### src/rtl/gcm_decrypt_stage.sv
`default_nettype none
// ============================================================================
// Module   : gcm_decrypt_stage
// Brief    : AES-GCM decrypt back end: CTR keystream XOR, bit-serial GHASH
//            over AAD/ciphertext/length blocks, and final tag generation.
//            Define GCM_TAG_CHECK_EN to add i_tag / o_auth_ok tag compare.
// Revision : 1.0 - initial release
// ============================================================================
module gcm_decrypt_stage (
  input  logic         clk,
  input  logic         rst,
  input  logic         i_valid,
  output logic         o_ready,
  input  logic [0:2]   i_phase,
  input  logic [0:127] i_data,
  input  logic [0:15]  i_byte_en,
  input  logic [0:127] i_keystream,
  input  logic [0:127] i_h,
  input  logic [0:127] i_ek_j0,
`ifdef GCM_TAG_CHECK_EN
  input  logic [0:127] i_tag,
  output logic         o_auth_ok,
`endif
  output logic [0:127] o_data,
  output logic         o_data_valid,
  output logic [0:127] o_tag,
  output logic         o_tag_valid
);

  localparam logic [0:2]   c_phase_aad = 3'b000;
  localparam logic [0:2]   c_phase_txt = 3'b010;
  localparam logic [0:2]   c_phase_len = 3'b111;
  localparam logic [0:127] c_gf_poly   = {8'hE1, 120'h0};

  typedef enum logic [1:0] {ST_IDLE, ST_MULT, ST_TAG} state_t;

  state_t       state_q, state_d;
  logic [6:0]   cnt_q, cnt_d;
  logic [0:127] y_q, y_d, x_q, x_d, z_q, z_d, v_q, v_d;
  logic [0:127] h_q, h_d, ek_q, ek_d;
  logic         first_q, first_d, is_len_q, is_len_d;
  logic [0:127] data_q, data_d, tag_q, tag_d;
  logic         data_valid_q, data_valid_d, tag_valid_q, tag_valid_d;

  logic [0:127] byte_mask, data_masked, y_base, z_step, v_step;
  logic         start;

  for (genvar k = 0; k < 16; k++) begin : g_byte_mask
    assign byte_mask[8*k +: 8] = {8{i_byte_en[k]}};
  end

  assign data_masked = i_data & byte_mask;
  assign start       = i_valid && (state_q == ST_IDLE) &&
                       ((i_phase == c_phase_aad) || (i_phase == c_phase_txt) ||
                        (i_phase == c_phase_len));
  assign y_base      = first_q ? '0 : y_q;
  // X is shifted toward index 0 each step so x_q[0] is always the current bit.
  assign z_step      = x_q[0] ? (z_q ^ v_q) : z_q;
  assign v_step      = v_q[127] ? ({1'b0, v_q[0:126]} ^ c_gf_poly) : {1'b0, v_q[0:126]};

`ifdef GCM_TAG_CHECK_EN
  logic [0:127] tag_ref_q, tag_ref_d;
  logic         auth_ok_q, auth_ok_d;
`endif

  always_comb begin
    state_d      = state_q;
    cnt_d        = cnt_q;
    y_d          = y_q;
    x_d          = x_q;
    z_d          = z_q;
    v_d          = v_q;
    h_d          = h_q;
    ek_d         = ek_q;
    first_d      = first_q;
    is_len_d     = is_len_q;
    data_d       = data_q;
    data_valid_d = 1'b0;
    tag_d        = tag_q;
    tag_valid_d  = 1'b0;
`ifdef GCM_TAG_CHECK_EN
    tag_ref_d    = tag_ref_q;
    auth_ok_d    = auth_ok_q;
`endif
    unique case (state_q)
      ST_IDLE: begin
        if (start) begin
          if (first_q) begin
            h_d  = i_h;
            ek_d = i_ek_j0;
          end
          y_d      = y_base;
          x_d      = y_base ^ data_masked;
          z_d      = '0;
          v_d      = first_q ? i_h : h_q;
          first_d  = 1'b0;
          is_len_d = (i_phase == c_phase_len);
          cnt_d    = 7'd0;
          state_d  = ST_MULT;
          if (i_phase == c_phase_txt) begin
            data_d       = (i_data ^ i_keystream) & byte_mask;
            data_valid_d = 1'b1;
          end
`ifdef GCM_TAG_CHECK_EN
          if (i_phase == c_phase_len) tag_ref_d = i_tag;
`endif
        end
      end
      ST_MULT: begin
        z_d   = z_step;
        v_d   = v_step;
        x_d   = {x_q[1:127], 1'b0};
        cnt_d = cnt_q + 7'd1;
        if (cnt_q == 7'd127) begin
          y_d     = z_step;
          state_d = is_len_q ? ST_TAG : ST_IDLE;
          if (is_len_q) begin
            tag_d       = z_step ^ ek_q;
            tag_valid_d = 1'b1;
`ifdef GCM_TAG_CHECK_EN
            auth_ok_d   = ((z_step ^ ek_q) == tag_ref_q);
`endif
          end
        end
      end
      ST_TAG: begin
        first_d = 1'b1;
        state_d = ST_IDLE;
      end
      default: state_d = ST_IDLE;
    endcase
  end

  always_ff @(posedge clk or posedge rst) begin
    if (rst) begin
      state_q      <= ST_IDLE;
      cnt_q        <= 7'd0;
      y_q          <= '0;
      x_q          <= '0;
      z_q          <= '0;
      v_q          <= '0;
      h_q          <= '0;
      ek_q         <= '0;
      first_q      <= 1'b1;
      is_len_q     <= 1'b0;
      data_q       <= '0;
      data_valid_q <= 1'b0;
      tag_q        <= '0;
      tag_valid_q  <= 1'b0;
    end else begin
      state_q      <= state_d;
      cnt_q        <= cnt_d;
      y_q          <= y_d;
      x_q          <= x_d;
      z_q          <= z_d;
      v_q          <= v_d;
      h_q          <= h_d;
      ek_q         <= ek_d;
      first_q      <= first_d;
      is_len_q     <= is_len_d;
      data_q       <= data_d;
      data_valid_q <= data_valid_d;
      tag_q        <= tag_d;
      tag_valid_q  <= tag_valid_d;
    end
  end

`ifdef GCM_TAG_CHECK_EN
  always_ff @(posedge clk or posedge rst) begin
    if (rst) begin
      tag_ref_q <= '0;
      auth_ok_q <= 1'b0;
    end else begin
      tag_ref_q <= tag_ref_d;
      auth_ok_q <= auth_ok_d;
    end
  end
  assign o_auth_ok = auth_ok_q;
`endif

  assign o_ready      = (state_q == ST_IDLE);
  assign o_data       = data_q;
  assign o_data_valid = data_valid_q;
  assign o_tag        = tag_q;
  assign o_tag_valid  = tag_valid_q;

endmodule
`default_nettype wire

### config.mk
export PLATFORM = asap7
export DESIGN_NAME = gcm_decrypt_stage
export DESIGN_NICKNAME = d
export VERILOG_FILES = /design/src/rtl/gcm_decrypt_stage.sv
export SDC_FILE = /design/constraint.sdc
export NUM_CORES = 2
export LEC_CHECK = 0
export BUFFER_PORTS_ARGS = -buffer_cell BUFx4_ASAP7_75t_R
export CAP_MARGIN = 10
export CORE_MARGIN = 0.75
export CORE_UTILIZATION = 53
export CORNER = BC
export DETAILED_ROUTE_END_ITERATION = 6
export PLACE_DENSITY = 0.78
export RECOVER_POWER = 50
export SETUP_SLACK_MARGIN = 10.0
export SKIP_LAST_GASP = 1
export SYNTH_ARGS = -nofsm -noshare
export SYNTH_HDL_FRONTEND = slang
export SYNTH_SLANG_ARGS = --single-unit
### constraint.sdc
# times in ps, capacitances in fF
create_clock -name clk -period 2950 [get_ports clk]
set_clock_uncertainty 10 [all_clocks]
set_input_delay 295 -clock clk [delete_from_list [all_inputs] [get_ports clk]]
set_output_delay 295 -clock clk [all_outputs]
set_load 1 [all_outputs]
# [Word-level counts from Yosys, hierarchy flattened]
# Cells that the tools add are included.
[totals] output_inout_bits=259 register_bits=1037
[op_classes] eq_ne=7 mux=27 addsub=1 reduce_logical=16 bitwise=7
[op_table] operator="two-way mux 128 bit" count=9
[op_table] operator="case mux 128 bit (2 select lines)" count=4
[op_table] operator="bitwise XOR 128 bit" count=4
[op_table] operator="bitwise AND 128 bit" count=2
[op_table] operator="case mux 7 bit (2 select lines)" count=1
[op_table] operator="AND reduction 3 bit" count=4
[op_table] operator="AND reduction 2 bit" count=4
[op_table] operator="adder 7 x 1 -> 7 bit (second input constant)" count=1
[op_table] operator="equality test 7 bit (second input constant)" count=1
[op_table] operator="two-way mux 1 bit" count=7
[op_table] operator="two-way mux 7 bit" count=1
[op_table] operator="two-way mux 2 bit" count=3
[op_table] operator="NOT 3 -> 4 bit" count=1
[op_table] operator="case mux 2 bit (2 select lines)" count=1
[op_table] operator="nonzero test 2 bit" count=2
[op_table] operator="equality test 3 x 2 -> 1 bit (second input constant)" count=1
[op_table] operator="equality test 3 bit (second input constant)" count=1
[op_table] operator="logical NOT 3 bit" count=1
[op_table] operator="equality test 2 x 1 -> 1 bit (second input constant)" count=1
[op_table] operator="equality test 2 bit (second input constant)" count=1
[op_table] operator="logical AND 1 bit" count=2
[op_table] operator="logical NOT 2 bit" count=1
[op_table] operator="logical OR 1 bit" count=2
[op_table] operator="inequality test 2 x 1 -> 1 bit (second input constant)" count=1
[op_table] operator="2 further kinds" count=2

# [Longest topological paths before layout]
[logic_depth] ltp_word=6 ltp_mapped=9 mapped_depth_nobuf=5

# [Worst setup path after synthesis]
# No wires, ideal clock.
[synth_path] path_kind="input-to-reg" start="in i_phase[0] (netlist bit)" end="reg v_q[10] (netlist bit)" required_ps=2925.3 arrival_time_ps=431.4 n_path_buf=3 setup_slack_ps=2493.8 stages=7 setup_time_ps=14.7 path_cell_list="NAND3x1 > AOI221x1 > BUFx2 > BUFx2 > BUFx2 > NOR2x1 > AO31x2"
[synth_between] elab_chain_cells=6 word_cells_on_any_way=8 classes_between="eq/ne (3); reduce/logical (5)"
[synth_lines] item="start: declaration" line_no="14" text="input logic [0:2] i_phase,"
[synth_lines] item="equality test 3 x 2 -> 1 bit / logical NOT 3 bit (equally long branches)" line_no="54" text="((i_phase == c_phase_aad) || (i_phase == c_phase_txt) ||"
[synth_lines] item="logical OR 1 bit" line_no="54"
[synth_lines] item="logical OR 1 bit *" line_no="54"
[synth_lines] item="logical AND 1 bit *" line_no="53" text="assign start = i_valid && (state_q == ST_IDLE) &&"
[synth_lines] item="inequality test 2 x 1 -> 1 bit (no source line) *"
[synth_lines] item="AND reduction 2 bit (no source line) *"
[synth_lines] item="end signal: assignment" line_no="156" text="v_q <= v_d;"
[synth_lines] item="end: declaration" line_no="39" text="logic [0:127] y_q, y_d, x_q, x_d, z_q, z_d, v_q, v_d;"
# Every way passes the cells marked *; elsewhere a longest branch is shown, timed or not.
# A chain may end at the register's enable or synchronous reset.

# [Worst setup path after layout]
[layout_path] start="reg first_q" end="reg x_q[17] (netlist bit)"
[layout_between] elab_chain_cells=4
[layout_lines] item="start: declaration" line_no="41" text="logic first_q, first_d, is_len_q, is_len_d;"
[layout_lines] item="start signal: assignment" line_no="159" text="first_q <= first_d;"
[layout_lines] item="two-way mux 128 bit" line_no="56" text="assign y_base = first_q ? '0 : y_q;"
[layout_lines] item="bitwise XOR 128 bit" line_no="93" text="x_d = y_base ^ data_masked;"
[layout_lines] item="two-way mux 128 bit" line_no="87" text="if (start) begin"
[layout_lines] item="case mux 128 bit (2 select lines)" line_no="85" text="unique case (state_q)"
[layout_lines] item="end signal: assignment" line_no="139" text="x_q <= '0;"
[layout_lines] item="end signal: assignment" line_no="154" text="x_q <= x_d;"
[layout_lines] item="end: declaration" line_no="39"
# Every way passes these cells. The select of a mux whose other input is x is not followed.

==> results by group <==
GRT
  – Vias in the first global route: 50700
  – Global route total overflow: 0
  – First-pass GRT wire length: 28700 um
  – Total track usage: 13.0%
  – Largest net degree at the start of global routing: approximately 140

STA
  – Final setup fails: 0
  – Worst-Margin Slew: around 540 ps
  – Hold Slack: roughly 31 ps
  – Sum Neg Setup Slack: 0 ps
  – RSZ-0062 raised after global routing: false
  – Final Hold Vio Count: 0
  – Final period util: around a third
  – Fmax achieved: slightly above 1 GHz
  – Slew headroom: -67.4%
  – Tmin final: slightly below 1000 ps
  – Max Slew Vio Count: around 800

Route
  – Vias per inst: just under 8
  – DR vias: 56300
  – Remaining antenna violation count: 0
  – Drt drc: 0
  – Initial DRC count: roughly 1400
  – Drt pass-1 iters: 6
  – WL per Instance: about 2.6 um
  – Routed WL: around 19000 um

Floorplanning
  – DIE WIDTH: 41.3 um
  – # IOs: approximately 790
  – Initial Util: between 50% and 60%
  – Die ar.: roughly 1700 um2
  – Row Count: around 150
  – Die Y: approximately 41 um
  – CORE AREA: 1580 um2

Placed design
  – Area post-placement: ~950 um2
  – Port Buf Inserts: approximately 800
  – Placer Congestion: a little under 0.6
  – Hpwl dp: 13200 um

Synthesis
  – Syn avg cell area: approximately 0.16 um2
  – Mapped Area: ~840 um2
  – Post-synth top flop: DFFASRHQNx1
  – Sequential fraction of the synthesis area: a little under half
  – Synth Register Bits: about 1000
  – Cell variety after synth: 34
  – Post-synth ARST share: between 90% and 100%
  – Post-Syn Instances: between 5000 and 6000
  – Yosys synthesis warning count: 1

Power
  – Pwr Density: between 2000 and 2500 nW/um2
  – VDD IR max: 956 uV
  – Total Power: around 0.0022 W
  – Leak Pwr: ~540 nW

Hold path
  – Hold Path Cell Cnt: 1
  – HP Start: z_q[43]
  – Hold EP: z_q[43]
  – Hold Crit Class: register to register

Final layout
  – # nets final: approximately 7300
  – Layout Utilization: roughly 60%
  – # diodes: 0
  – Share of cells above drive strength 1: between 30 and 40%
  – Design area: 974 um2
  – Most frequent cells in the layout: DFFASRHQNx1, TIEHIx1, BUFx4, INVx1
  – Area grow syn2layout: 16.0%

Critical path
  – CP startpoint kind: register
  – Reg-to-reg startpoint: first_q
  – Critical Path Fanout Max: 121
  – R2R Path End: x_q[17]
  – Kind of critical path: register to register
  – CP Data Required Time: 3019 ps
  – R2R depth: 9
  – CP arrival: approximately 1000 ps
  – CP Capture Type: register
  – Reg-to-reg slack, setup: 1978 ps

Clock network
  – Hold-fix buffers, CTS: 0
  – Setup Fix Bufs, Post-CTS: 0
  – Clock Sinks: between 1000 and 1500
  – Clk Tree Root Cell: BUFx8
  – Total CTS buffers: 53
  – CTS tree: built
  – Clock transition at path regs: between 15 and 20 ps
  – CTS Buffer Depth: 3
  – H-tree depth: 2
  – Clock Latency Late Sink: a little under 90 ps
  – Post-CTS Resized: 0

Run
  – Max-cap violations: 5

Status
  – Failing checks: capacitance limit, slew limit
  – Outcome: complete, but fails checks
[metal layers]
| layer | routed length, um | GRT usage (%) | vias to the layer above |
|---|---|---|---|
| M4 | 2390 | 3.43 | 631 |
| M1 | - | - | 19700 |
| M2 | 6570 | 32.0 | 32000 |
| M7 | 0 | 0 | - |
| M6 | 5 | 0.0402 | 0 |
| M5 | 958 | 3.82 | 6 |
| M3 | 8930 | 25.0 | 3992 |
[power breakdown]
group	leakage (nW)	internal (W)	switching, W
logic	395	0.000564	0.000440
clock network	21.7	0.000199	0.000193
registers	122	0.000708	0.000130
[through the flow]
step | cells | worst slack (ps)
after floorplan | 6259 | 1301
after global placement | 7073 | 2241
after detailed placement | 7074 | 2229
after CTS | 7171 | 2322
after global routing | 7175 | 1943
final | 7175 | 1978
[cell type report]
class	instances	area (um2)
Sequential cell	1037	393
Fill cell	7587	605
Clock inverter	22	2.77
Tie cell	1037	45.4
Multi-Input combinational cell	3379	398
Clock buffer	75	20.2
Tap cell	368	10.7
Timing Repair Buffer	854	86.9
Inverter	403	17.7
[sequential cells by signal, indices dropped and copies added (netlist names), 7 cells and up]
name,flops
ek_q,128
z_q,128
y_q,128
h_q,128
o_tag,128
v_q,128
x_q,128
cnt_q,7
o_data,128
[worst max path at each step]
stage                     slack (ps)  startpoint  endpoint  cells after the start
after global placement          2241  i_phase[0]   x_q[79]                      8
after global routing            1943     first_q   x_q[25]                      9
after floorplan                 1301         rst   first_q                      1
after detailed placement        2229  i_phase[0]   x_q[74]                      8
final                           1978     first_q   x_q[17]                      9
after CTS                       2322  i_phase[0]   x_q[69]                      8
[kinds of logic (layout without fill, tap and decap cells)]
group	after synthesis	count (layout)	share of synthesized area (%)
simple gates	1556	1556	16.2
other cells	1	1037	0.00521
xor+xnor	387	387	7.39
compound gates	1436	1436	23.7
buf+inv	806	1354	5.89
flops	1037	1037	46.8
[synth_stat cells (6+ instances only)]
cell type,count,area (um2)
DFFASRHQNx1,1037,393
INVx1,403,17.6
OA21x2,389,39.7
OR3x1,389,34.0
NAND2x1,383,33.5
BUFx2,359,26.2
AO21x1,266,23.3
XOR2x2,259,41.5
AND2x2,258,22.6
NOR2x1,257,22.5
OAI22x1,255,37.2
AO31x2,254,59.3
AND3x1,131,11.5
OA211x2,130,15.2
OR2x2,130,11.4
AOI211x1,128,22.4
XNOR2x2,128,20.5
BUFx3,17,1.49
BUFx6f,12,1.75
BUFx4f,10,1.17
OAI21x1,6,0.700
[worst max-delay path: stages (launching register included)]
cell and delay [ps]:
DFFASRHQNx1 68, BUFx2 131, INVx1 173, BUFx2 89, BUFx2 82, BUFx2 76
BUFx2 79, OA211x2 61, OR3x1 26, AO31x2 17
No activity file was read; power rests on OpenSTA's default activity.
